[config.mk]
export PLATFORM = asap7
export DESIGN_NAME = vpx_link_tester
export DESIGN_NICKNAME = d
export VERILOG_FILES = /design/src/rtl/vpx_link_tester.sv
export SDC_FILE = /design/constraint.sdc
export NUM_CORES = 1
export LEC_CHECK = 0
export BUFFER_PORTS_ARGS = -buffer_cell BUFx2_ASAP7_75t_R
export CELL_PAD_IN_SITES_DETAIL_PLACEMENT = 0
export CELL_PAD_IN_SITES_GLOBAL_PLACEMENT = 1
export CORE_ASPECT_RATIO = 0.9
export CORE_MARGIN = 1.2
export CORE_UTILIZATION = 35
export CORNER = TC
export CTS_BUF_LIST = BUFx16f_ASAP7_75t_R
export CTS_CLUSTER_DIAMETER = 10
export DETAILED_ROUTE_END_ITERATION = 10
export PLACE_DENSITY = 0.64
export SYNTH_ARGS = -nofsm -noshare
export SYNTH_HDL_FRONTEND = slang
export SYNTH_SLANG_ARGS = --single-unit
[constraint.sdc]
# times in ps, capacitances in fF
create_clock -name CLK -period 405 [get_ports CLK]
set_clock_uncertainty 20 [all_clocks]
set_input_delay 20.25 -clock CLK [delete_from_list [all_inputs] [get_ports CLK]]
set_output_delay 20.25 -clock CLK [all_outputs]
set_load 0.5 [all_outputs]
[src/rtl/vpx_link_tester.sv]
// VPX backplane link tester: per-channel counter/PRBS7 generators, self-synchronising PRBS7
// checkers and trigger edge counters. Define VPX_ERR_INJ_EN to add the ERR_INJ bit-error input.
module vpx_link_tester #(
    parameter int NUM_CH     = 8,
    parameter int NUM_TRIG   = 2,
    parameter int ERR_CNT_W  = 16,
    parameter int TRIG_CNT_W = 16,
    parameter int LOCK_CNT   = 16
) (
    input  logic                           CLK,
    input  logic                           RST_N,
    input  logic                           START,
    input  logic                           STOP,
    input  logic                           CLR,
    input  logic                           MODE,
    input  logic [NUM_CH-1:0]              CH_DIR,
    output logic [NUM_CH-1:0]              PAD_O,
    output logic [NUM_CH-1:0]              PAD_OE,
    input  logic [NUM_CH-1:0]              PAD_I,
    input  logic [NUM_TRIG-1:0]            TRIG_I,
`ifdef VPX_ERR_INJ_EN
    input  logic [NUM_CH-1:0]              ERR_INJ,
`endif
    output logic                           BUSY,
    output logic [NUM_CH-1:0]              LOCKED,
    output logic [NUM_CH*ERR_CNT_W-1:0]    ERR_CNT,
    output logic [NUM_TRIG*TRIG_CNT_W-1:0] TRIG_CNT
);

    typedef enum logic {IDLE, RUN} state_t;
    typedef enum logic {CHK_HUNT, CHK_LOCKED} chk_t;

    localparam logic [NUM_CH-1:0]     CNT_ONE   = 1;
    localparam logic [ERR_CNT_W-1:0]  ERR_ONE   = 1;
    localparam logic [TRIG_CNT_W-1:0] TRIG_ONE  = 1;
    localparam logic [7:0]            LOCK_LAST = 8'(LOCK_CNT - 1);

    state_t                state, state_next;
    logic [NUM_CH-1:0]     count, pattern, inj, pad_q, mis, active;
    logic [6:0]            lfsr [NUM_CH];
    logic [6:0]            shreg [NUM_CH];
    logic [6:0]            shreg_next [NUM_CH];
    logic [7:0]            run_cnt [NUM_CH];
    logic [7:0]            run_cnt_next [NUM_CH];
    chk_t                  chk [NUM_CH];
    chk_t                  chk_next [NUM_CH];
    logic [ERR_CNT_W-1:0]  err [NUM_CH];
    logic [ERR_CNT_W-1:0]  err_next [NUM_CH];
    logic [NUM_TRIG-1:0]   trig_s1, trig_s2, trig_s3;
    logic [TRIG_CNT_W-1:0] trig_cnt [NUM_TRIG];

    function automatic logic [6:0] seed(input int k);
        return 7'((k % 127) + 1);
    endfunction

    always_ff @(posedge CLK or negedge RST_N) begin
        if (!RST_N) begin
            state <= IDLE;
            BUSY  <= 1'b0;
        end else begin
            state <= state_next;
            BUSY  <= (state_next == RUN);
        end
    end

    // STOP has priority; START in RUN simply keeps RUN
    always_comb begin
        state_next = state;
        if (STOP)
            state_next = IDLE;
        else if (START)
            state_next = RUN;
    end

    always_comb begin
        pattern = '0;
        inj     = '0;
        for (int k = 0; k < NUM_CH; k++)
            pattern[k] = MODE ? lfsr[k][6] : count[k];
`ifdef VPX_ERR_INJ_EN
        inj = ERR_INJ & ~CH_DIR;
`endif
    end

    // Outside RUN the generators sit at their start values, so entering RUN always begins fresh
    always_ff @(posedge CLK or negedge RST_N) begin
        if (!RST_N) begin
            count  <= '0;
            PAD_O  <= '0;
            PAD_OE <= '0;
            for (int k = 0; k < NUM_CH; k++)
                lfsr[k] <= seed(k);
        end else if (BUSY) begin
            count  <= count + CNT_ONE;
            PAD_O  <= pattern ^ inj;
            PAD_OE <= ~CH_DIR;
            for (int k = 0; k < NUM_CH; k++)
                lfsr[k] <= {lfsr[k][5:0], lfsr[k][6] ^ lfsr[k][5]};
        end else begin
            count  <= '0;
            PAD_O  <= '0;
            PAD_OE <= '0;
            for (int k = 0; k < NUM_CH; k++)
                lfsr[k] <= seed(k);
        end
    end

    // run_cnt counts consecutive matches in HUNT and consecutive mismatches in LOCKED
    always_comb begin
        active = '0;
        mis    = '0;
        for (int k = 0; k < NUM_CH; k++) begin
            active[k]       = BUSY & CH_DIR[k] & MODE;
            mis[k]          = pad_q[k] ^ shreg[k][6] ^ shreg[k][5];
            shreg_next[k]   = '0;
            run_cnt_next[k] = '0;
            chk_next[k]     = CHK_HUNT;
            err_next[k]     = err[k];
            if (active[k]) begin
                shreg_next[k] = {shreg[k][5:0], pad_q[k]};
                if (chk[k] == CHK_HUNT) begin
                    if (!mis[k]) begin
                        if (run_cnt[k] == LOCK_LAST)
                            chk_next[k] = CHK_LOCKED;
                        else
                            run_cnt_next[k] = run_cnt[k] + 8'd1;
                    end
                end else begin
                    chk_next[k] = CHK_LOCKED;
                    if (mis[k]) begin
                        if (err[k] != '1)
                            err_next[k] = err[k] + ERR_ONE;
                        if (run_cnt[k] == 8'd3)
                            chk_next[k] = CHK_HUNT;
                        else
                            run_cnt_next[k] = run_cnt[k] + 8'd1;
                    end
                end
            end
            if (CLR)
                err_next[k] = '0;
        end
    end

    always_ff @(posedge CLK or negedge RST_N) begin
        if (!RST_N) begin
            pad_q <= '0;
            for (int k = 0; k < NUM_CH; k++) begin
                shreg[k]   <= '0;
                run_cnt[k] <= '0;
                chk[k]     <= CHK_HUNT;
                err[k]     <= '0;
            end
        end else begin
            pad_q <= PAD_I;
            for (int k = 0; k < NUM_CH; k++) begin
                shreg[k]   <= shreg_next[k];
                run_cnt[k] <= run_cnt_next[k];
                chk[k]     <= chk_next[k];
                err[k]     <= err_next[k];
            end
        end
    end

    // trig_s3 only serves as the previous synchronised value for edge detection
    always_ff @(posedge CLK or negedge RST_N) begin
        if (!RST_N) begin
            trig_s1 <= '0;
            trig_s2 <= '0;
            trig_s3 <= '0;
            for (int j = 0; j < NUM_TRIG; j++)
                trig_cnt[j] <= '0;
        end else begin
            trig_s1 <= TRIG_I;
            trig_s2 <= trig_s1;
            trig_s3 <= trig_s2;
            for (int j = 0; j < NUM_TRIG; j++) begin
                if (CLR)
                    trig_cnt[j] <= '0;
                else if (BUSY && trig_s2[j] && !trig_s3[j] && trig_cnt[j] != '1)
                    trig_cnt[j] <= trig_cnt[j] + TRIG_ONE;
            end
        end
    end

    always_comb begin
        LOCKED   = '0;
        ERR_CNT  = '0;
        TRIG_CNT = '0;
        for (int k = 0; k < NUM_CH; k++) begin
            LOCKED[k]                         = (chk[k] == CHK_LOCKED);
            ERR_CNT[k*ERR_CNT_W +: ERR_CNT_W] = err[k];
        end
        for (int j = 0; j < NUM_TRIG; j++)
            TRIG_CNT[j*TRIG_CNT_W +: TRIG_CNT_W] = trig_cnt[j];
    end

endmodule

Word-level counts from Yosys, hierarchy flattened
Index checks and enable logic that the tools add are counted.
{"block": "classes", "addsub": 19, "n_eq_ne": 26, "muxes": 162, "bitwise": 41, "reduce_logical": 51}
{"op": "2-to-1 mux 16 bit", "count": 44}
{"op": "2-to-1 mux 8 bit", "count": 51}
{"op": "adder 16 x 1 -> 16 bit (second input constant)", "count": 10}
{"op": "inequality test 16 bit (second input constant)", "count": 10}
{"op": "adder 8 x 1 -> 8 bit (second input constant)", "count": 9}
{"op": "nonzero test 2 bit", "count": 35}
{"op": "== test 8 x 2 -> 1 bit (second input constant)", "count": 8}
{"op": "== test 8 x 4 -> 1 bit (second input constant)", "count": 8}
{"op": "2-to-1 mux 1 bit", "count": 58}
{"op": "2-to-1 mux 56 bit", "count": 1}
{"op": "2-to-1 mux 7 bit", "count": 8}
{"op": "AND reduction 4 bit", "count": 8}
{"op": "bitwise XOR 1 bit", "count": 24}
{"op": "AND 1 bit", "count": 16}
{"op": "NOT 8 bit", "count": 1}
{"op": "logical AND 1 bit", "count": 6}
{"op": "zero test 1 bit", "count": 2}
{"block": "totals", "ff_bits": 383, "inputBits": 24, "out_inout_bits": 185, "wordCells": 349}

Longest topological paths before layout
Gate-level depths: netlist of the first run.
{"block": "logic_depth", "word_depth": 6, "depth_mapped": 8, "mapped_depth_nobuf": 5}

Least setup slack after synthesis of the first run
Ideal clock, no wire load.
{"block": "synth_timing", "path_type": "register -> register", "start": "register err (netlist bit ERR_CNT[80])", "end": "register err (netlist bit ERR_CNT[95])", "setup_ps": 28.5, "arrival_time_ps": 297.3, "setup_slack_ps": 59.2, "stages_incl_launch_ff": 7, "path_cell_list": "DFFASRHQNx1 OR5x1 OR3x1 OR4x1 BUFx6f OR3x1 AOI21x1"}
{"block": "synth_between", "elab_chain_len": 6}
{"item": "from (decl)", "line_no": "47", "text": "logic [ERR_CNT_W-1:0] err [NUM_CH];"}
{"item": "from (signal, indexed assignment)", "line_no": "160", "text": "err[k] <= err_next[k];"}
{"item": "adder 16 x 1 -> 16 bit", "line_no": "132", "text": "err_next[k] = err[k] + ERR_ONE;"}
{"item": "2-to-1 mux 16 bit", "line_no": "131", "text": "if (err[k] != '1)"}
{"item": "2-to-1 mux 16 bit", "line_no": "130", "text": "if (mis[k]) begin"}
{"item": "2-to-1 mux 16 bit", "line_no": "121", "text": "if (chk[k] == CHK_HUNT) begin"}
{"item": "2-to-1 mux 16 bit", "line_no": "119", "text": "if (active[k]) begin"}
{"item": "2-to-1 mux 16 bit", "line_no": "140", "text": "if (CLR)"}
Several ways; a longest one is shown, not always the timed one. The select of a mux whose other input is x is not followed.
A chain may end at the register's enable or synchronous reset.

Worst setup path in the final report of the first run
{"block": "layout_timing", "start": "register err (netlist bit ERR_CNT[1])", "end": "register err (netlist bit ERR_CNT[3])"}
Same word-level chain as after synthesis.

==> run metrics, run 1 <==
status=finished clean; final worst path period need=about 380 ps; Setup Fix Bufs, Post-CTS=0; RSZ-0062 raised after global routing=no; leakage=about 220 nW; Clock Pin Slew Worst Setup and Hold Paths=16 ps; DP HPWL=4180 µm; diode count=0; HP Class=in2reg; CTS tree=built; Core Rows=96; largest family of logic cells by synthesized area=simple AND/OR/NAND/NOR gates; Vias/cell=approximately 7.0; crit-path max FO=22; Top FF cell, synth=DFFASRHQNx1; Max IR drop VDD=roughly 4.2 mV; Hold-fix buffers, CTS=around 110; Max Slew Vio Count=0; grt total ovfl=0; Core Region=754 µm²; WP data arrival=around 420 ps; Syn. warnings=1; CP Capture Type=flip-flop; Port Buf Inserts=between 200 and 250; number of global-route vias before repair=~17,000; clock sink count=383; 1st-iter DRT viols=around 440; Area Growth Syn to Fin=21.4%; Die Area=905 µm²; Total Nets Final=approximately 2,400; Post-Layout Cell Count=2,664; first-pass GRT wire length=between 9000 and 10,000 µm; Max Fclk=2.63 GHz; H-tree levels=1; share of layout cells above drive strength 1=27.6%; synthesized area=approximately 270 µm²; Pre-antenna DRT Iters=4; CTS Buffer Depth=3; Ports=around 210; synth unique cells=39; Vias=between 15,000 and 20,000; max-cap viol count=0; #FFs+latches synth=between 300 and 400; Pwr per Cell Area=roughly 5400 nW/µm²; hold path cells=6; CP required=around 440 ps; routed len/inst=around 2.2 µm; die height=roughly 29 µm; CTS Buf Count=27; Final period util=93.8%; Worst Min Path Start=CH_DIR[2]; Final GP Congestion=0.550; Compound-Gate Fraction of Synth Area=between 10% and 20%; Routed WL=5960 µm; sequential fraction of the synthesis area=a little over half; Power, Total=~0.0017 W; startpoint types=flip-flop; post-synthesis adder-cell area fraction=0%; post-route ant nets=0; RR Startpoint=ERR_CNT[1]; # setup viols final=0; simple-gate portion of the synthesized area=approximately a quarter; post-synthesis xor/xnor area fraction=4.61%; initial core utilization=a little over a third; DRC violations left=0; placed cell count=2,502; Global Route Usage Sum=~7.8%; Setup crit start=ERR_CNT[1]; pin count of the biggest net entering global routing=75; Reg2Reg Depth=5; post-synthesis cell count=between 1,500 and 2,000; Die X-Extent=approximately 32 µm; Slew Limit Headroom=about 43%; most frequent cells in the layout=DFFASRHQNx1, TIEHIx1, BUFx2, INVx1, NOR2x1; clock latency on the worst-skew pair=82 ps; CTS Root Cell=BUFx16f; type of the worst setup path=reg2reg; post-synthesis average cell area=around 0.16 µm²; setup TNS=0 ps; Worst-Margin Slew=between 150 and 200 ps; final hold vios=0; async set-or-reset flop fraction in the synthesized netlist=100%
==> area by class of cell <==
cell class	instances	area, µm²
Fill cell	3792	429
Tie cell	383	16.8
Multi-Input combinational cell	1030	108
Inverter	228	10.0
Clock inverter	22	3.02
Sequential cell	383	145
Clock buffer	27	8.66
Tap cell	241	7.03
Timing Repair Buffer	350	26.8
==> worst paths after layout <==
kind,to,slack (ps)
setup / recovery,ERR_CNT[3],25
hold / removal,PAD_OE[2],7
setup reg to reg,ERR_CNT[3],25
hold reg to reg,lfsr[30],24
max in group asynchronous,shreg[42],254
min in group asynchronous,ERR_CNT[61],15
==> synth_stat cells, types with 30 or more instances <==
cell type | instances | area, µm²
AND3x1 | 114 | 9.97
XNOR2x2 | 45 | 7.22
AND4x1 | 30 | 3.06
OAI21x1 | 50 | 5.83
AND2x2 | 56 | 4.90
AOI21x1 | 33 | 3.85
OR3x1 | 95 | 8.31
NAND2x1 | 72 | 6.30
AO21x1 | 65 | 5.69
OA21x2 | 31 | 3.16
NOR2x1 | 161 | 14.1
OR2x2 | 35 | 3.06
OR4x1 | 72 | 7.35
DFFASRHQNx1 | 383 | 145
XOR2x2 | 30 | 4.81
INVx1 | 227 | 9.93
BUFx2 | 54 | 3.94
OA211x2 | 50 | 5.83
==> cells by family after synthesis <==
kind of cell,count (synthesis)
XOR/XNOR,77
AO/OA/AOI/OAI,266
other,1
buffers and inverters,293
AND/OR/NAND/NOR,687
flip-flops,383
==> flip-flops by register name (all words and copies together) (netlist names), 8 cells and up <==
| signal | cells |
|---|---|
| ERR_CNT | 128 |
| LOCKED | 8 |
| PAD_O | 8 |
| PAD_OE | 8 |
| TRIG_CNT | 32 |
| count | 8 |
| lfsr | 56 |
| pad_q | 8 |
| run_cnt | 64 |
| shreg | 56 |
==> stage by stage <==
step | util, % | cell area, µm² | setup slack, ps | hold slack (ps)
floorplan | - | 285 | 59.2 | -26.4
global placement | 40.5 | 306 | 33.8 | 5.76
detailed placement | 40.5 | 306 | 30.9 | 5.75
CTS | 43.2 | 326 | 27.8 | 0.305
global route | 43.2 | 326 | 18.8 | 1.54
finish | 43.2 | 326 | 25.2 | 7.34
==> critical path, cell delays in order, from the launching register on <==
cell	delay (ps)
DFFASRHQNx1	75
OR4x1	61
OR4x1	52
OA211x2	69
NAND3x1	44
AND3x1	31
==> where the power goes <==
group,total (W),switching (W),internal (W)
Combinational,0.000143,0.0000984,0.0000443
Clock,0.000944,0.000456,0.000487
Sequential,0.000660,0.00000778,0.000652
==> routing by layer <==
metal | vias up | wire length, µm | GRT usage, %
M7 | - | 0 | 0
M6 | 0 | 0 | 0
M5 | 0 | 171 | 1.40
M4 | 168 | 490 | 2.09
M3 | 885 | 2790 | 15.1
M2 | 10800 | 2520 | 19.5
M1 | 6725 | - | -
(Power assumes the default switching activity.)
==> run 2: changes to the inputs <==
--- a/config.mk
+++ b/config.mk
@@ -6,8 +6,6 @@
 export NUM_CORES = 1
 export LEC_CHECK = 0
 export BUFFER_PORTS_ARGS = -buffer_cell BUFx2_ASAP7_75t_R
-export CELL_PAD_IN_SITES_DETAIL_PLACEMENT = 0
-export CELL_PAD_IN_SITES_GLOBAL_PLACEMENT = 1
 export CORE_ASPECT_RATIO = 0.9
 export CORE_MARGIN = 1.2
 export CORE_UTILIZATION = 35
@@ -15,7 +13,7 @@
 export CTS_BUF_LIST = BUFx16f_ASAP7_75t_R
 export CTS_CLUSTER_DIAMETER = 10
 export DETAILED_ROUTE_END_ITERATION = 10
-export PLACE_DENSITY = 0.64
+export PLACE_DENSITY = 0.56
 export SYNTH_ARGS = -nofsm -noshare
 export SYNTH_HDL_FRONTEND = slang
 export SYNTH_SLANG_ARGS = --single-unit
==> run 2 against run 1 <==
  * Count of clock-buffer cells in the layout stayed put
  * Die area unchanged
  * Wire length down 1.9%
  * Sequential share of layout area increased by 0.17 points
  * Sequential power barely moved
  * Non-clock buffer count shrank 11
  * Power shrank 0.57%
  * Combinational power fell by 3%
  * Final cell count fell by 0.49%
  * Critical path depth stayed put
  * Final area is 0.38% lower
  * Core utilization shrank 0.16 points
  * Highest routed layer unchanged
==> run metrics, run 2 (synthesis gave the netlist of run 1 again) <==
most frequent cells in the layout=DFFASRHQNx1, TIEHIx1, BUFx2, INVx1, NOR2x1; RR Startpoint=ERR_CNT[1]; post-route ant nets=0 (unchanged); Die X-Extent=31.6 µm (unchanged); clock latency on the worst-skew pair=80 ps (-2 ps); crit-path max FO=22 (unchanged); Pre-antenna DRT Iters=4 (unchanged); Finished Cell Area=324 µm² (-0.38%); H-tree levels=1 (unchanged); leakage=222 nW (-0.50%); hold path cells=4 (-2); sequential share of power=38.0% (+0.2 points); setup TNS=0 ps (unchanged); M2 Usage GRT=18.8% (-0.73 points); Ports=209 (unchanged); 1st-iter DRT viols=509 (+15%); initial core utilization=35.6% (unchanged); Pwr per Cell Area=5350 nW/µm² (-0.19%); cell-internal power=0.00118 W (-0.24%); CP Capture Type=flip-flop; diode count=0 (unchanged); startpoint types=flip-flop; Slew Limit Headroom=6.48% (-37 points); Vias=18,300 (-1.4%); die height=28.7 µm (unchanged); WP data arrival=415 ps (-3 ps); M3 Resource Use GR=15.0% (-0.055 points); pin count of the biggest net entering global routing=97 (+29%); Global Route Usage Sum=7.58% (-0.17 points); Psw=0.000556 W (-1.2%); Total Nets Final=2,415 (-0.49%); CP required=444 ps (about the same); Final period util=93.0% (-0.75 points); max-cap viol count=0 (unchanged); Reg2Reg Depth=5 (unchanged); CTS Buffer Depth=3 (unchanged); final hold vios=0 (unchanged); combinational share of power=8.0% (-0.2 points); layer with the highest usage=M2; Die Area=905 µm² (unchanged); sw frac=32.0% (-0.22 points); Max Slew Vio Count=0 (unchanged); grt total ovfl=0 (unchanged); reg2reg setup slack=28 ps (+3 ps); hold path endpoint=run_cnt[11]; Core Util, Final=43.0% (-0.16 points); Setup crit start=ERR_CNT[1]; placed cell count=2,497 (-0.20%); Clk pwr share=54.0% (about the same); type of the worst setup path=reg2reg; status=finished clean; Worst-Margin Slew=299 ps (+118 ps); RSZ-0062 raised after global routing=no; Worst Min Path Start=MODE; Final GP Congestion=0.557 (+1.3%); Vias/cell=6.91 (-0.92%); Max IR drop VDD=3.91 mV (-5.9%); Core Rows=96 (unchanged); Clock Pin Slew Worst Setup and Hold Paths=18 ps (+2 ps); Largest register FFs=128 (unchanged); Area Growth Syn to Fin=20.9%; Post-Layout Cell Count=2,651 (-0.49%); CTS Buf Count=26 (-3.7%); post-cts sizing count=0; Routed WL=5850 µm (-1.9%); Max Fclk=2.65 GHz (+0.81%); clock sink count=383 (unchanged); # setup viols final=0 (unchanged); share of layout cells above drive strength 1=27.2% (-0.39 points); DP HPWL=4100 µm (-2.0%); DRC violations left=0 (unchanged); final worst path period need=377 ps (-3.04 ps); Port Buf Inserts=208 (unchanged); placed inst area=305 µm² (-0.14%); number of global-route vias before repair=16,900 (+0.40%); R2R Path End=ERR_CNT[11]; routed len/inst=2.21 µm (-1.4%); Power, Total=0.00174 W (-0.57%); GRT M4 Usage=2.13% (+0.042 points); first-pass GRT wire length=9130 µm (-1.5%); Core Region=754 µm² (unchanged); HP Class=in2reg; CTS Root Cell=BUFx16f; CTS tree=built
[run 2: final cells by class]
type,instances,area [µm²]
Fill cell,3759,430
Sequential cell,383,145
Multi-Input combinational cell,1030,108
Timing Repair Buffer,339,25.9
Tie cell,383,16.8
Inverter,228,10.0
Clock buffer,27,8.66
Tap cell,241,7.03
Clock inverter,20,2.77
[run 2: power groups by stage]
stage                     sequential [W]  combinational (W)  clock [W]
after global placement          0.000676           0.000122          0
after detailed placement        0.000676           0.000122          0
after global routing            0.000660           0.000150   0.000987
after CTS                       0.000661           0.000140   0.000954
final                           0.000660           0.000139   0.000937
after floorplan                 0.000675          0.0000802          0
[run 2: worst max-delay path by stage]
stage	end	depth (start not counted)	slack (ps)
after global routing	ERR_CNT[12]	5	20
after global placement	ERR_CNT[3]	5	37
after detailed placement	ERR_CNT[11]	5	34
after CTS	ERR_CNT[11]	5	31
final	ERR_CNT[11]	5	28
after floorplan	ERR_CNT[95]	6	59
[run 2: critical path, cell delays in order (launching register included)]
cell         delay, ps
DFFASRHQNx1         75
OR4x1               61
OR4x1               52
OA211x2             69
NAND2x1             42
OA211x2             35
[run 2: per-stage QoR]
| stage | worst slack [ps] | hold slack [ps] |
|---|---|---|
| floorplan | 59.2 | -26.4 |
| global placement | 37.3 | 5.01 |
| detailed placement | 33.6 | 4.94 |
| CTS | 31.1 | 0.552 |
| global route | 19.7 | 4.13 |
| finish | 28.2 | 6.31 |
[run 2: routing by layer]
layer  part of all wire (%)  wire, µm
M2                       41      2400
M3                       48      2780
M4                      8.8       513
M5                      2.6       153
M6                        0         0
M7                        0         0
[run 2: repair_timing]
item,4_1_cts,5_1_grt
hold buffers,107,0
setup buffers,0,0
endpoints found under the hold margin,538,0
==> run 3: changes to the inputs <==
--- a/config.mk
+++ b/config.mk
@@ -7,7 +7,7 @@
 export LEC_CHECK = 0
 export BUFFER_PORTS_ARGS = -buffer_cell BUFx2_ASAP7_75t_R
 export CORE_ASPECT_RATIO = 0.9
-export CORE_MARGIN = 1.2
+export CORE_MARGIN = 1.5
 export CORE_UTILIZATION = 35
 export CORNER = TC
 export CTS_BUF_LIST = BUFx16f_ASAP7_75t_R
==> run 3 against run 2 <==
  * Sequential share of layout area decreased by 0.15 points
  * Core utilization is 0.067 points higher
  * Die area up 4.0%
  * Fmax hardly changed
  * Register-to-register slack about the same
  * Combinational power hardly changed
  * Global-route usage down 0.14 points
  * Sequential cell count did not move
  * Hold slack worse by 0.17 ps
  * Non-clock buffer count rose by 7
  * Final area increased by 0.34%
==> run metrics, run 3 (synthesis gave the netlist of run 1 again) <==
M2 wire length=2490 µm (+3.5%); number of global-route vias before repair=16,700 (-0.97%); Port Buf Inserts=208 (unchanged); max-cap viol count=0 (unchanged); Max IR drop VDD=3.97 mV (+1.5%); cell-internal power=0.00117 W (-0.72%); pre-CTS setup slack=33.5 ps (-0.129 ps); grt total ovfl=0 (unchanged); Fin Hold WS=6.14 ps (-0.170 ps); crit-path max FO=22 (unchanged); Die X-Extent=32.2 µm (+1.9%); startpoint types=flip-flop; Core Util, Final=43.1% (+0.067 points); first-pass GRT wire length=9300 µm (+1.8%); Total Nets Final=2,422 (+0.29%); 1st-iter DRT viols=476 (-6.5%); DP HPWL=4180 µm (+2.0%); Area Growth Syn to Fin=21.3%; Clk pwr share=54.2% (+0.2 points); Max Fclk=2.66 GHz (about the same); Vias/cell=6.91 (about the same); Worst Min Path Start=CH_DIR[2]; placed cell count=2,500 (+0.12%); Final GP Congestion=0.554 (-0.63%); Clock Pin Slew Worst Setup and Hold Paths=16 ps (-2 ps); Psw=0.000574 W (+3.3%); Pwr per Cell Area=5370 nW/µm² (+0.24%); # fillers=3,792 (+0.88%); CP Capture Type=flip-flop; final hold vios=0 (unchanged); Max Slew Vio Count=0 (unchanged); sequential share of power=37.8% (-0.2 points); Vias=18,400 (+0.29%); clock latency on the worst-skew pair=81 ps (about the same); post-route ant nets=0 (unchanged); combinational share of power=8.1% (about the same); routed len/inst=2.24 µm (+1.6%); initial core utilization=35.5% (-0.066 points); Setup crit start=ERR_CNT[1]; type of the worst setup path=reg2reg; RR Startpoint=ERR_CNT[1]; Die Area=942 µm² (+4.0%); leakage=223 nW (+0.26%); # setup viols final=0 (unchanged); Routed WL=5960 µm (+1.9%); Slew Limit Headroom=40.0% (+33 points); Largest register FFs=128 (unchanged); sw frac=32.9% (+0.88 points); HP Class=in2reg; Ports=209 (unchanged); routed wl M3=2800 µm (+0.61%); RSZ-0062 raised after global routing=no; DRC violations left=0 (unchanged); Worst-Margin Slew=192 ps (-107 ps); status=finished clean; Pre-antenna DRT Iters=4 (unchanged); CTS Root Cell=BUFx16f; CTS tree=built; pin count of the biggest net entering global routing=75 (-23%); H-tree levels=1 (unchanged); CTS Buffer Depth=3 (unchanged); diode count=0 (unchanged); Core Rows=96 (unchanged); WP data arrival=417 ps (+2 ps); clock sink count=383 (unchanged); share of layout cells above drive strength 1=27.5% (+0.28 points); final worst path period need=377 ps (-0.230 ps); Final WS setup=28.4 ps (+0.230 ps); Final period util=93.0% (about the same); setup TNS=0 ps (unchanged); CTS Buf Count=26 (unchanged); Post-Layout Cell Count=2,659 (+0.30%); routed wl M4=495 µm (-3.5%); CP required=446 ps (+2 ps); Core Region=756 µm² (+0.19%); most frequent cells in the layout=DFFASRHQNx1, TIEHIx1, BUFx2, INVx1, NOR2x1; Global Route Usage Sum=7.44% (-0.14 points); die height=29.3 µm (+2.1%)
## run 3: cell count changes in the layout (fill, tap and decap cells not counted), sizes merged
cell,before,now
BUF,366,372
CKINVDC,5,7
## run 3: stage by stage
step / power [W] / cell area (µm²)
finish: 0.00175 / 325
global placement: 0.000799 / 305
detailed placement: 0.000799 / 305
floorplan: 0.000755 / 285
CTS: 0.00177 / 325
global route: 0.00181 / 325
## run 3: power groups by stage
stage	sequential [W]	combinational, W	clock (W)
finish	0.000660	0.000141	0.000946
global route	0.000659	0.000152	0.000996
CTS	0.000661	0.000142	0.000964
detailed placement	0.000676	0.000123	0
global placement	0.000676	0.000122	0
floorplan	0.000675	0.0000802	0
## run 3: what timing repair did
item,4_1_cts,5_1_grt
setup buffers,0,0
endpoints found under the hold margin,249,0
hold buffers,111,0
## run 3: cell type report
cell class | instances | area [µm²] | share of cell area, %
flip-flops and latches | 383 | 145 | 44.6
multi-input cells | 1030 | 108 | 33.2
repair buffers | 346 | 26.3 | 8.09
tie cells | 383 | 16.8 | 5.15
inverters | 228 | 10.0 | 3.08
clock buffers | 26 | 8.34 | 2.56
well taps | 241 | 7.03 | 2.16
clock inverters | 22 | 3.72 | 1.14
## run 3: path summary, 6_finish.rpt
kind	endpoint	slack [ps]	cells after the start
setup reg to reg	ERR_CNT[11]	28	5
max in group asynchronous	lfsr[30]	192	7
hold / removal	run_cnt[43]	6	5
hold reg to reg	lfsr[46]	23	1
min in group asynchronous	TRIG_CNT[17]	21	6
setup / recovery	ERR_CNT[11]	28	5
## run 3: routing by layer
metal / share of wire (%) / global-route usage [%] / up-vias
M7: 0 / 0 / -
M6: 0 / 0 / 0
M5: 3.0 / 1.39 / 0
M4: 8.3 / 1.86 / 152
M3: 47 / 14.3 / 886
M2: 42 / 19.0 / 10600
M1: - / - / 6715
## run 3: worst max-delay path, stage by stage (launching register included)
cell	delay [ps]
DFFASRHQNx1	75
OR4x1	61
OR4x1	52
OA211x2	71
NAND2x1	42
OA211x2	35
